==> src/rtl/ps2_kbd_fifo.sv <==
// Keyboard byte buffer: takes bytes from the PS/2 driver over a req/ack handshake
// and presents them to the CPU through a first-word-fall-through FIFO.
module ps2_kbd_fifo #(
   parameter int DEPTH_LOG2 = 4,
   parameter bit DROP_ZERO  = 1'b1
) (
   input  logic                  clk,
   input  logic                  rst_key,
   input  logic [7:0]            kbd_ascii,
   input  logic                  kbd_int_req,
   output logic                  kbd_int_ack,
   input  logic                  rd_en,
   output logic [7:0]            rd_data,
   output logic                  rd_valid,
   output logic                  cpu_irq,
   output logic [DEPTH_LOG2:0]   count,
   input  logic                  clr,
   output logic                  dbg_state_o
);

   localparam int DEPTH = 1 << DEPTH_LOG2;
   localparam logic [DEPTH_LOG2:0] FULL_CNT = (DEPTH_LOG2 + 1)'(DEPTH);

   typedef enum logic {
      ST_IDLE = 1'b0,
      ST_ACK  = 1'b1
   } state_t;

   state_t                  state_q, state_d;
   logic [7:0]              mem_q [DEPTH];
   logic [DEPTH_LOG2-1:0]   wr_ptr_q, wr_ptr_d;
   logic [DEPTH_LOG2-1:0]   rd_ptr_q, rd_ptr_d;
   logic [DEPTH_LOG2:0]     count_q, count_d;
   logic [7:0]              rd_data_q, rd_data_d;
   logic                    rd_valid_q, rd_valid_d;

   logic                    full;
   logic                    capture;
   logic                    store;
   logic                    wr_en;
   logic                    pop;

   // Handshake: the driver raises kbd_int_req with kbd_ascii stable and holds both
   // until kbd_int_ack=1; it then drops req, and ack falls on the following edge.
   // A capture happens only in IDLE, so one req assertion yields at most one byte.
   assign full    = (count_q == FULL_CNT);
   assign capture = (state_q == ST_IDLE) && kbd_int_req && !full;
   assign store   = capture && ((kbd_ascii != 8'h00) || !DROP_ZERO);
   assign wr_en   = store && !clr;
   assign pop     = rd_en && rd_valid_q && !clr;

   always_ff @(posedge clk or negedge rst_key) begin
      if (!rst_key) begin
         state_q <= ST_IDLE;
      end else begin
         state_q <= state_d;
      end
   end

   always_comb begin
      state_d = state_q;
      unique case (state_q)
         ST_IDLE: if (capture) state_d = ST_ACK;
         ST_ACK:  if (!kbd_int_req) state_d = ST_IDLE;
         default: state_d = ST_IDLE;
      endcase
   end

   always_comb begin
      kbd_int_ack = (state_q == ST_ACK);
      dbg_state_o = state_q;
   end

   always_comb begin
      wr_ptr_d = wr_ptr_q;
      rd_ptr_d = rd_ptr_q;
      count_d  = count_q;
      if (clr) begin
         wr_ptr_d = '0;
         rd_ptr_d = '0;
         count_d  = '0;
      end else begin
         if (wr_en) wr_ptr_d = wr_ptr_q + 1'b1;
         if (pop)   rd_ptr_d = rd_ptr_q + 1'b1;
         unique case ({wr_en, pop})
            2'b10:   count_d = count_q + 1'b1;
            2'b01:   count_d = count_q - 1'b1;
            default: count_d = count_q;
         endcase
      end
   end

   // The head is registered; when the slot being written this edge becomes the
   // head, bypass the incoming byte since the array has not been updated yet.
   always_comb begin
      rd_valid_d = (count_d != '0);
      rd_data_d  = rd_data_q;
      if (rd_valid_d) begin
         if (wr_en && (rd_ptr_d == wr_ptr_q)) rd_data_d = kbd_ascii;
         else                                 rd_data_d = mem_q[rd_ptr_d];
      end
   end

   always_ff @(posedge clk) begin
      if (wr_en) mem_q[wr_ptr_q] <= kbd_ascii;
   end

   always_ff @(posedge clk or negedge rst_key) begin
      if (!rst_key) begin
         wr_ptr_q   <= '0;
         rd_ptr_q   <= '0;
         count_q    <= '0;
         rd_data_q  <= 8'h00;
         rd_valid_q <= 1'b0;
      end else begin
         wr_ptr_q   <= wr_ptr_d;
         rd_ptr_q   <= rd_ptr_d;
         count_q    <= count_d;
         rd_data_q  <= rd_data_d;
         rd_valid_q <= rd_valid_d;
      end
   end

   assign rd_data  = rd_data_q;
   assign rd_valid = rd_valid_q;
   assign cpu_irq  = rd_valid_q;
   assign count    = count_q;

   a_count_range: assert property (@(posedge clk) disable iff (!rst_key)
      count_q <= FULL_CNT);
   a_valid_matches_count: assert property (@(posedge clk) disable iff (!rst_key)
      rd_valid_q == (count_q != '0));

endmodule

==> config.mk <==
export PLATFORM = ihp-sg13g2
export DESIGN_NAME = ps2_kbd_fifo
export DESIGN_NICKNAME = d
export VERILOG_FILES = /design/src/rtl/ps2_kbd_fifo.sv
export SDC_FILE = /design/constraint.sdc
export NUM_CORES = 1
export LEC_CHECK = 0
export BUFFER_PORTS_ARGS = -buffer_cell sg13g2_buf_2
export CORE_MARGIN = 20
export CORE_UTILIZATION = 50
export CTS_CLUSTER_DIAMETER = 150
export DETAILED_ROUTE_END_ITERATION = 6
export PLACE_DENSITY = 0.69
export SETUP_SLACK_MARGIN = 0.02
export SLEW_MARGIN = 20
export SYNTH_ARGS = -nofsm -noshare
export SYNTH_HDL_FRONTEND = slang
export SYNTH_SLANG_ARGS = --single-unit
==> constraint.sdc <==
create_clock -name clk -period 4.2 [get_ports clk]
set_input_delay 1.26 -clock clk [delete_from_list [all_inputs] [get_ports clk]]
set_output_delay 1.26 -clock clk [all_outputs]
set_load 0.01 [all_outputs]
# Word level (Yosys, flattened, before mapping)
# Memories as Yosys holds them, arrays and structs flattened. A register that Yosys moved wholly into a read port is not among the register bits.
# Cells that the tools add are included.
# totals
register_bits,15
ramBits,128
input_bits,13
elab_cells,37
mem_count,1
# mem_list
memory,words,width,read_ports,rd_ports_with_merged_regs,write_ports,line,rtl
mem_q,16,8,1,1,1,30,logic [7:0] mem_q [DEPTH];
# op_classes
add_sub_neg,4
n_eq_ne,3
mux,11
bitwise_logic,1
n_reduce_logical,12
# ops
cell,count
$mux 4,4
$pmux 5 s2,1
$add 4x1->4 const B,2
$reduce_bool 8->1,1
$logic_and 1x1->1,6
$add 5x1->5 const B,1
$eq 5x5->1 const B,1
$mux 5,1
$reduce_bool 5->1,1
$sub 5x1->5 const B,1
$mux 1,4
$logic_not 1->1,3
$eq 2x1->1 const B,1
$eq 2x2->1 const B,1
$pmux 1 s2,1
$reduce_bool 2->1,1
$not 1->1,1

# Depth between registers and ports, before layout
# Gate-level depths: netlist of the first run.
# depth
word_depth,9
mapped_depth,12

# Least setup slack after synthesis of the first run
# No wires, ideal clock.
# synth_timing
path_type,input to register
start,input clr
end,register rd_data_q[6] (netlist: rd_data[6]) (read register of mem_q)
setup_time_ps,122
t_arrival_ps,2534
t_required_ps,4078
setup_slack_ps,1544
stages,10
path_cell_list,buf_2 -> buf_4 -> or2_1 -> mux2_1 -> buf_4 -> buf_1 -> mux4_1 -> a221oi_1 -> a22oi_1 -> mux2_1
# synth_via
elab_chain_len,6
word_cells_on_any_way,10
# synth_rtl
element,line,rtl
"start, declared",17,"input logic clr,"
$logic_not 1->1,"49, 50",
$logic_and 1x1->1 (on tied branches),"50, 49",
$eq 2x1->1 or $eq 2x2->1 (tied branches),85,"unique case ({wr_en, pop})"
$pmux 5 s2,85,
$mux 5,78,if (clr) begin
$reduce_bool 5->1,96,rd_valid_d = (count_d != '0);
"end, declared",34,"logic [7:0] rd_data_q, rd_data_d;"
# Several ways; a longest one is shown, not always the timed one.
# A chain may end at the register's enable or synchronous reset.

# Worst setup path in the final report of the first run
# layout_timing
start,input clr
end,register rd_data_q[0] (netlist: rd_data[0]) (read register of mem_q)
# layout_via
word_cells_on_any_way,10
# layout_rtl
element,line,rtl
$logic_not 1->1,50,assign pop = rd_en && rd_valid_q && !clr;
$logic_and 1x1->1,50,
$mux 4,84,if (pop) rd_ptr_d = rd_ptr_q + 1'b1;
$mux 4 *,78,
net rd_ptr_d[3],32,"logic [DEPTH_LOG2-1:0] rd_ptr_q, rd_ptr_d;"
# The timed path passes the listed nets; every way through them passes the cells marked *.

==> results of run 1 <==
cells in the final DEF (no fill, tap or decap), types with 10 or more instances in the layout:
master	count
a21oi_1	15
mux4_1	17
a221oi_1	18
nor2_1	22
buf_8	33
tiehi	128
o21ai_1	15
nand3_1	17
mux2_1	150
nor2b_1	19
buf_1	51
buf_16	16
dfrbpq_1	151
a22oi_1	10
buf_2	29
nand4_1	11
nand2_1	30
and2_1	11
inv_1	23
or2_1	14
nand2b_1	10
Yosys cell counts, types with 14 or more instances:
cell type and n:
dfrbpq_1 151, mux4_1 17, o21ai_1 15, or2_1 14, a221oi_1 18, mux2_1 150, nand2_1 30, inv_1 14
nor2b_1 19, nor2_1 22, a21oi_1 15, nand3_1 17, buf_1 40
where the power goes:
group,internal [W],switching (W)
clock,0.00114,0.000506
combinational,0.000284,0.000292
sequential,0.00217,0.0000742
path summary, 6_finish.rpt:
kind / to / slack, ns / depth (start not counted)
max reg2reg: rd_data[0] / 2.07 / 9
max: rd_data[0] / 1.28 / 11
min in group asynchronous: count[4] / 1.08 / 1
min: rd_data[1] / 0.29 / 2
min reg2reg: rd_data[1] / 0.29 / 2
max in group asynchronous: wr_ptr_q[0] / 2.53 / 3
logic make-up after synthesis:
kind of cell | share of synthesized area (%)
AND/OR/NAND/NOR | 11.4
multiplexers | 23.9
flip-flops | 52.6
buffers and inverters | 5.70
AO/OA/AOI/OAI | 5.14
XOR/XNOR | 1.24
other | 0.0516
critical path: cells and delay by family:
family	cells	cell delay, ns
AO/OA/AOI/OAI	1	0.10
AND/OR/NAND/NOR	3	0.74
XOR/XNOR	1	0.31
multiplexers	1	0.12
buffers and inverters	5	0.62
registers in the layout, summed over array words and instances, names as in the netlist:
register,count
count,5
cpu_irq,1
dbg_state_o,1
mem_q,128
rd_data,8
rd_ptr_q,4
wr_ptr_q,4
per-stage QoR:
step / std cells / total power (W) / util (%) / setup slack [ns] / hold WS [ns]
floorplan: 770 / 0.00268 / - / 1.54 / 0.292
global placement: 785 / 0.00282 / 54.8 / 0.923 / 0.287
detailed placement: 785 / 0.00284 / 54.8 / 0.918 / 0.287
CTS: 843 / 0.00447 / 60.5 / 1.31 / 0.295
global route: 843 / 0.00461 / 60.5 / 1.15 / 0.312
finish: 843 / 0.00446 / 60.5 / 1.28 / 0.292
area by class of cell:
class                           count  area (um^2)
Sequential cell                   151         7400
Inverter                           15         87.1
Multi-Input combinational cell    411         5870
Tie cell                          128          929
Fill cell                        1315        10800
Clock buffer                       49         1500
Timing Repair Buffer               80          633
Clock inverter                      9         49.0
layer usage:
metal	up-vias	share of wire, %	track usage, %
Metal5	-	0.081	0
Metal4	3	3.6	0.280
Metal3	116	45	13.3
Metal2	2442	51	20.1
Metal1	2701	-	-
==> run summary, run 1 <==
Summed over all failing endpoints, the final setup total negative slack is 0 ns. The number of global-route vias before repair is 5594. In the synthesized netlist the dominant register cell turns out to be dfrbpq_1.

The checks that failed: max-fanout violations. The first-iteration detailed-routing DRC count is 332, and the number of antenna violations at the first check in global routing is 0. The logs give 72.8% for the normalized max-slew margin and 1 for the max-fanout violation count. For this floorplan the total number of well-tap instances is 0. The final routed DRC violation total came out at 0. For this design, the sink count on the clock tree is 151. The final-stage net count is 849, and the post-cts repair resize count is 0. The beginning of the worst register-to-register path was cpu_irq.

The biggest area contributor in the post-synthesis netlist is dfrbpq_1. During I/O placement, the number of pins put on the boundary was 30. The synthesized netlist contains 38 unique library cells.

The run gives 924 um as the detailed-routed wire length on Metal4. The tree is rooted in a buf_8. Buffers inserted to repair hold after CTS numbered 0. The critical path is of the in2reg type.

The flow ran to the end, but the final reports show violations. The min-delay analysis places its worst path in the category reg2reg. The floorplan step set the die width to 208 um. Detailed placement ended at an HPWL of 18.8 mm. Setup violations remaining at the end of the flow were counted as 0. The largest individual stage delay along the critical path comes from the cell xnor2_1. The area of the core is 27200 um^2, and the overflow left after global routing is 0. The clock reaches the later pin of the worst-skew pair after 0.37 ns. The tools report the origin of the worst setup path as clr. The analysis attributes to cell leakage a power of 786 nW. The highest cell delay on the worst timing path was 0.31 ns; the average routed wire per standard cell was 30.6 um.

Proportion of layout cells with a drive suffix above 1: 10.6%. The final worst-path cycle share was 69.6%. After technology mapping, the gate count stands at 643. Count of H-tree levels built during CTS: 5. The placer's final routability congestion estimate came out at 0.488. The vias after detailed routing was 5262.

TritonCTS built the clock tree. The worst setup path is captured at a flip-flop. Final instance area: 16500 um^2. The largest driver fanout on the critical path was 8; the synthesized flop and latch total was 151.

The floorplan step defined a die boundary enclosing 43200 um^2. For this design the ratio of total power to cell area is 271 nW/um^2. The logs give 52.6% for the sequential element share of the synthesized area and 3.18 ns for the critical path arrival. The worst-case IR drop observed on VDD is 3.68 mV. Clock-pin slew on the worst setup and hold paths: 0.03 ns. The count of buffers added on input and output ports is 29. Transition at the pin with the smallest max-transition slack: 0.682 ns.

Buffers inserted during clock tree synthesis total 49. Dividing the detail-routed via count by the number of cells gives 6.24. The effective utilization at floorplan is 51.7%. Global routing consumed, over all layers together, 8.22% of the routing resources.

By instance count, the cell type seen most on the critical path is buf_1. The number of diodes is 0, and the row count is 43. The maximum achievable frequency was 342 MHz; the time the worst path needs with I/O delays and setup was 2.92 ns.

After detailed routing, the Metal3 layer carries 11.7 mm of wire. The number of failing hold endpoints at the final stage is 0, and the total count of max-transition violations in the final report is 0. Walking the worst path, the cells encountered are buf_2 > buf_1 > buf_1 > or4_1 > and2_1 > inv_4 > xnor2_1 > and2_1 > buf_1 > a22oi_1 > mux2_1. The first global-routing pass estimated 39.5 mm of wire. The logs give 14900 um^2 for the cell area after placement and 0 for the count of buffers added by post-CTS timing repair for setup. The mean area per synthesized cell was 21.9 um^2. Across the run, the number of max-cap violations was 0. Of the post-synthesis cell area, the dominant cell type holds 52.6%. The area growth from synthesis to layout is 17.0%. The clock skew after layout is 0.00801 ns.

The logs give 0 for the final antenna-violating net count and 4.45 ns for the required time at the endpoint of the critical path. The count of synthesis-stage warnings from yosys is 1. For this block, wires on Metal2 add up to 13.1 mm. Sorting the synthesized cells by area gives the leading types as dfrbpq_1 (53%), mux2_1 (19%), mux4_1 (4.6%), buf_1 (2.1%), a221oi_1 (1.9%). Synthesized area: 14100 um^2. Height of the die: 208 um. The launching element type of the critical path was a primary input.

Entering global routing, the biggest net connects 17 pins. Setup repair after global routing left no endpoint under its margin. The first detailed-routing pass ran for 4 iterations. Summed over all layers, the routed wires come to 25.8 mm. In this run the most critical hold path is launched from rd_data[1]. Counting along the longest clock path gives a buffer depth of 3.
Power figures use the tool's default switching activity.
==> inputs of run 2 (changes only) <==
- PLACE_DENSITY: 0.69 -> 0.72
- clock period: 4.2 -> 2.6 ns (I/O delays scaled with it)
==> run 2 against run 1 <==
The flow still finishes with violations (max-fanout violations). Hold slack got worse by 0.0016 ns. Sequential share of layout area decreased by 0.32 points. Register-to-register slack got worse by 1.5 ns. Clock skew increased by 0.0088 ns. Critical path depth decreased by 1. Non-clock buffer count increased by 13. Sequential cell count unchanged. Die area unchanged. Clock power increased by 61%. Global-route usage increased by 0.20 points. Sequential power increased by 62%. Worst setup slack got worse by 0.90 ns.
==> run summary, run 2 (synthesized netlist as in run 1, its figures left out) <==
For this design the total switching power over the nets is 0.00142 W. For the worst-skew pair, the clock arrives at the later sink with an insertion delay of 0.38 ns. The logs give 0 for the final routed DRC violation total and 13.2% for the portion of total power attributed to combinational logic. The beginning of the worst register-to-register path is cpu_irq. Total count of max-transition violations in the final report: 0. The count of buffers added on input and output ports is 29. For this run, global-route usage on Metal2 was measured as 20.1%. The flow ran to the end, but the final reports show violations. The finished cells cover 16600 um^2.

The worst hold path terminates at rd_data[4]. The destination of the worst register-to-register timing path is rd_data[3]. Static leakage power: 779 nW. The worst reg-to-reg setup slack was 0.59 ns; the number of flip-flops under the largest register name was 128. Entering global routing, the biggest net connects 17 pins.

After floorplanning, the core was sized to cover 27200 um^2. For the peak ir drop on the vdd network, the log shows 7.12 mV. The min-delay analysis places its worst path in the category reg2reg. By startpoint and endpoint, the worst setup path is classified as in2reg. Clock tree synthesis inserted a total of 49 buffers.

The die outline area came out at 43200 um^2. The proportion of layout cells with a drive suffix above 1 was 11.6%; the maximum achievable frequency was 450 MHz. The floorplan has 43 rows.

The tools report the overall fraction of global-route tracks in use as 8.42%. On the final layout, the worst clock skew is 0.0168 ns. Dividing total power by cell area gives a power density of 436 nW/um^2. The clock-pin slew on the worst setup and hold paths was 0.03 ns; the setup TNS after final layout was 0 ns.

The worst-case hold slack is 0.290 ns, and the number of filler instances in the final layout is 1313. Internal power: 0.00580 W. After legalization and detailed placement, the total HPWL measured 19.5 mm. The flow inserted 0 tap cells. Dividing the detail-routed via count by the number of cells gives 6.34.

Relative to the synthesized area, the layout overhead comes to 17.8%. The normalized max-slew margin was 77.8%; the largest driver fanout on the critical path was 7. During I/O placement, the number of pins put on the boundary was 30. The final layout contains 862 nets. The tree is rooted in a buf_8. The number of buffers on the longest clock path was 3.

Setup violations remaining at the end of the flow were counted as 0. The clock network burns 36.6% of the power. The die boundary width was 208 um; the cell area after placement was 15000 um^2. Setup repair after global routing left no endpoint under its margin. The most common library cell in the layout ignoring fill and taps was dfrbpq_1.

The final reports fail on max-fanout violations. TritonCTS built the clock tree. Of the total power, the share spent switching nets is 19.7%.

At the worst endpoint, the arrival time is 2.47 ns. The required time at the endpoint of the critical path is 2.85 ns, and the average routed wire per standard cell is 31.0 um. The number of antenna violations at the first check in global routing was 0; the transition at the pin with the smallest max-transition slack was 0.557 ns.

For the number of buffers inserted for hold repair after clock tree synthesis, the log shows 0. The tools report the vias after detailed routing as 5427. The logs give 51.7% for the effective utilization at floorplan and 0.530% for the Metal4 track demand over resource. The tools report the count of buffers added by post-CTS timing repair for setup as 0.

The register share of total power came out at 50.3%. Counting flops per register, the top entry is mem_q. Routability-driven placement finished with a final weighted congestion of 0.493. The time the worst path needs with I/O delays and setup is 2.22 ns. The worst hold path was traced through 2 stages.

In this run, post-CTS repair resized a total of 0 instances. The aggregate routed wire length is 26.5 mm, and the count of H-tree levels built during CTS is 5. The worst register-to-register path has a depth of 9. Dividing the final minimum period by the clock period gives 85.4%.

The first global-routing pass estimated 40.6 mm of wire. The logs give 0 for the total of max-cap violations and 5661 for the number of global-route vias before repair. The tools report the launching element type of the critical path as a primary input. Global-route track usage on Metal3: 13.8%. The max-fanout violation count is 1. In the layout the commonest cells are dfrbpq_1 (151), mux2_1 (150), tiehi (128), buf_1 (54), buf_2 (38). The total number of clock tree sinks came out at 151. The tools report the startpoint of the tightest hold check path as rd_data[4]. The total iterations of the first detailed-routing run was 4. The tools report the number of failing hold endpoints at the final stage as 0. STA classifies the critical path endpoint as a flip-flop. The die is 208 um tall. The repair_antennas step left the layout with diodes totalling 0. The overflow left after global routing is 0. The final antenna-violating net count was 0; the first-iteration detailed-routing DRC count was 337. After global routing, the most crowded layer is Metal2.
run 2: cell count changes in the layout (fill, tap and decap cells not counted), sizes merged:
cell | before | now
buf | 129 | 142
run 2: critical path, stage by stage:
cell and delay, ns:
buf_2 0.09, nand4_1 0.19, o21ai_1 0.27, and2_1 0.30, inv_4 0.08, xnor2_1 0.11
buf_1 0.17, a221oi_1 0.22, a22oi_1 0.12, mux2_1 0.15
run 2: worst max-delay path by stage:
stage	from	endpoint	slack (ns)
final	rd_en	rd_data[3]	0.38
after global routing	rd_en	rd_data[5]	0.31
after CTS	rd_en	rd_data[3]	0.43
after detailed placement	rd_en	rd_data[3]	0.04
after global placement	rd_en	rd_data[5]	0.10
after floorplan	clr	rd_data[6]	0.42
run 2: layout make-up:
| type | instances | area (um^2) | share of cell area, % |
|---|---|---|---|
| tie | 128 | 929 | 5.60 |
| clock inverter | 9 | 49.0 | 0.295 |
| timing repair buffer | 93 | 751 | 4.53 |
| sequential | 151 | 7400 | 44.6 |
| multi-input combinational | 411 | 5870 | 35.4 |
| inverter | 15 | 87.1 | 0.525 |
| clock buffer | 49 | 1500 | 9.07 |
run 2: through the flow:
stage	util (%)	power, W	worst slack (ns)	cells
detailed placement	55.2	0.00459	0.0372	798
CTS	60.9	0.00723	0.429	856
floorplan	-	0.00432	0.424	770
global placement	55.2	0.00456	0.104	798
finish	60.9	0.00723	0.379	856
global route	60.9	0.00744	0.312	856
run 2: power groups by stage:
stage                     Combinational (W)  Clock, W  Sequential [W]
after floorplan                    0.000705         0         0.00362
after global placement             0.000910         0         0.00365
after detailed placement           0.000940         0         0.00365
after CTS                          0.000941   0.00266         0.00363
after global routing                0.00103   0.00276         0.00365
final                              0.000951   0.00264         0.00363
run 2: metal layers:
| layer | routed length, um | up-vias |
|---|---|---|
| Metal5 | 2 | - |
| Metal4 | 1170 | 2 |
| Metal3 | 11800 | 179 |
| Metal2 | 13500 | 2511 |
| Metal1 | - | 2735 |
==> inputs of run 3 (changes only) <==
- CAP_MARGIN: default -> 25
- RECOVER_POWER: default -> 25
- SKIP_LAST_GASP: default -> 1
==> run 3 against run 2 <==
The flow still finishes with violations (max-fanout violations). Combinational power fell by 2%. Final cell count did not move. Via count rose by 0.74%. Global-route usage unchanged. Cell area shrank 0.26%. Clock skew about the same. First-iteration DRC count is 8.6% lower. Sequential cell count unchanged. Critical path depth fell by 1. Fmax fell by 2.4%. Worst setup slack got worse by 0.056 ns. Sequential power about the same. Critical path type unchanged. Largest cell class unchanged. Largest power group unchanged.
==> run summary, run 3 (synthesized netlist as in run 1, its figures left out) <==
The flow ran to the end, but the final reports show violations. The checks that failed: max-fanout violations. The die is 208 um wide. The count of H-tree levels built during CTS came out at 5. After floorplanning, the core was sized to cover 27200 um^2. Using the TritonRoute via totals, the vias-per-cell ratio works out to 6.39.

The register with the most flip-flops in the layout has 128 of them. The kind of end point of the critical path was a flip-flop. Summed over all cells, the static leakage comes to 779 nW.

The wire length of the first global-routing pass was 40.6 mm; the maximum achievable frequency was 439 MHz. Buffers placed on the I/O ports in this run total 29. The height of the die works out to 208 um.

The die covers 43200 um^2. The clock buffer count from CTS is 49. For the number of antenna violations at the first check in global routing, the log shows 0. Net switching component of the power: 0.00142 W. For this block, the routed nets add up to 26.5 mm of wire. Routability-driven placement finished with a final weighted congestion of 0.493. The overall fraction of global-route tracks in use came out at 8.42%. Across the run, the number of max-cap violations was 0. The share of total power dissipated in the clock network is 36.7%. IR analysis of the VDD net gives a maximum drop of 7.12 mV.

Of all nets on the critical path, the largest fanout is 7. After layout, the minimum clock period comes to 2.28 ns. The tools report the number of global-route vias before repair as 5661. In this run, the number of DRC markers left after iteration 0 of detailed routing was 308. The worst-case hold slack was 0.290 ns; the clock skew after layout was 0.0169 ns. The clock-pin slew on the worst setup and hold paths is 0.02 ns.

The cell at the slowest stage of the critical path is nor4_1. The worst register-to-register path begins at rd_ptr_q[2]. After legalization and detailed placement, the total HPWL measured 19.5 mm.

After detailed routing, the average wire length per cell comes to 31.0 um. The run gives 1.22 mm as the detailed-routed wire length on Metal4. The filler cells instantiated in the layout total 1326. The portion of total power attributed to combinational logic is 12.9%. Row generation in the floorplan step produced 43 rows. The tools report the number of buffers on the longest clock path as 3. The startpoint identified for the worst hold timing path is rd_data[4].

The net count of the finished layout is 862. Pin placement for this block handled 30 I/O pins. Grouping stages by cell kind, the critical path spends the most delay in simple AND/OR/NAND/NOR gates. For the worst reg-to-reg setup slack, the log shows 0.59 ns. After detailed routing, the number of remaining DRC violations is 0.

The final worst-path cycle share is 87.6%. In this design, the stage delay of the slowest critical-path cell is 0.33 ns. STA classifies the critical path startpoint as a primary input. The required time at the endpoint of the critical path was 2.83 ns. After clock tree synthesis, the repair step resized 0 gates.

The run gives 51.7% as the effective utilization at floorplan. Most common library cell in the layout ignoring fill and taps: dfrbpq_1. Internal power: 0.00579 W. Wire segments on Metal3 add up to 11.9 mm in the final route. The cell at the root of the clock tree was buf_8. The start-to-end type of the worst setup path is in2reg. Sequential cells account for 50.4% of the total power. The power density over cell area works out to 436 nW/um^2. In this run the tightest slew margin relative to its limit is 78.3%. The critical path buffer and inverter count is 2. Tap insertion was completed with 0 tapcells. Buffers added to address setup during post-CTS repair amount to 0. The worst reg-to-reg path cell count was 10; the count of placed standard cells including taps was 798. The capture endpoint of the worst hold path was rd_data[4]. For the number of buffers inserted for hold repair after clock tree synthesis, the log shows 0. Relative area change from synthesis to final layout: 17.5%.

The setup-violating endpoint count in the final report is 0, and the final antenna-violating net count is 0. The first detailed-routing pass took 4 iterations. Along the worst hold path, the cell count comes to 2.

The critical path goes through buf_1 > nor4_1 > a21oi_1 > buf_1 > nand4_1 > a21oi_1 > nor4_2 > nand2_2 > a221oi_1. In the layout the commonest cells are dfrbpq_1 (151), mux2_1 (150), tiehi (128), buf_1 (69), buf_8 (33). The destination of the worst register-to-register timing path is rd_data[3].

Data arrives at the worst endpoint at 2.51 ns. Entering global routing, the biggest net connects 17 pins. The clock insertion delay at the later pin of the skew report is 0.38 ns. The total number of clock tree sinks was 151; the proportion of layout cells with a drive suffix above 1 was 9.58%.

The number of failing hold endpoints at the final stage was 0; the number of cells in the finished layout apart from fillers was 856. After routing, the total negative slack on setup checks comes to 0 ns. TritonCTS built the clock tree. The max-fanout violation count came out at 1.

The total count of max-transition violations in the final report was 0; the wire length on Metal2 was 13.4 mm. The classification of the worst-slack hold path was reg2reg. The fraction of power spent switching nets is 19.7%, and the total power after layout is 0.00721 W.

The number of antenna diodes in the final layout is 0. Setup repair after global routing left no endpoint under its margin. Detailed routing inserted a total of 5467 vias.

The transition at the pin with the smallest max-transition slack came out at 0.544 ns. The largest register by flop count was mem_q. The run gives 0 as the overflow left after global routing.
run 3: worst min-delay path, cell delays in order, from the launching register on:
cell and delay (ns):
dfrbpq_1 0.17, nand3_1 0.04, o21ai_1 0.04
run 3: stage by stage:
step	worst slack [ns]	area (um^2)	utilization [%]
after detailed placement	0.0372	15000	55.2
after global routing	0.172	16500	60.7
after floorplan	0.424	15000	-
final	0.324	16500	60.7
after global placement	0.104	15000	55.2
after CTS	0.429	16600	60.9
run 3: worst max-delay path by stage:
| stage | to | slack [ns] | start | cells past startpoint |
|---|---|---|---|---|
| floorplan | rd_data[6] | 0.42 | clr | 10 |
| global placement | rd_data[5] | 0.10 | rd_en | 10 |
| detailed placement | rd_data[3] | 0.04 | rd_en | 10 |
| CTS | rd_data[3] | 0.43 | rd_en | 10 |
| global route | rd_data[3] | 0.17 | kbd_ascii[4] | 9 |
| finish | rd_data[7] | 0.32 | kbd_ascii[4] | 9 |
run 3: final cells by class:
| cell class | instances | area (um^2) | share of cell area (%) |
|---|---|---|---|
| multi-input cells | 411 | 5850 | 35.4 |
| clock buffers | 49 | 1500 | 9.09 |
| tie cells | 128 | 929 | 5.62 |
| clock inverters | 9 | 49.0 | 0.296 |
| repair buffers | 93 | 724 | 4.38 |
| flip-flops and latches | 151 | 7400 | 44.7 |
| inverters | 15 | 87.1 | 0.527 |
run 3: per-layer routing:
metal | share of wire [%] | global-route usage [%] | up-vias
Metal5 | 0 | 0 | -
Metal4 | 4.6 | 0.530 | 0
Metal3 | 45 | 13.8 | 182
Metal1 | - | - | 2737
Metal2 | 51 | 20.1 | 2548
run 3: power by group through the flow:
stage / Combinational, W / Clock [W] / Sequential (W)
2_1_floorplan: 0.000705 / 0 / 0.00362
3_3_place_gp: 0.000910 / 0 / 0.00365
3_5_place_dp: 0.000940 / 0 / 0.00365
4_1_cts: 0.000941 / 0.00266 / 0.00363
5_1_grt: 0.00101 / 0.00276 / 0.00365
6_report: 0.000933 / 0.00264 / 0.00363
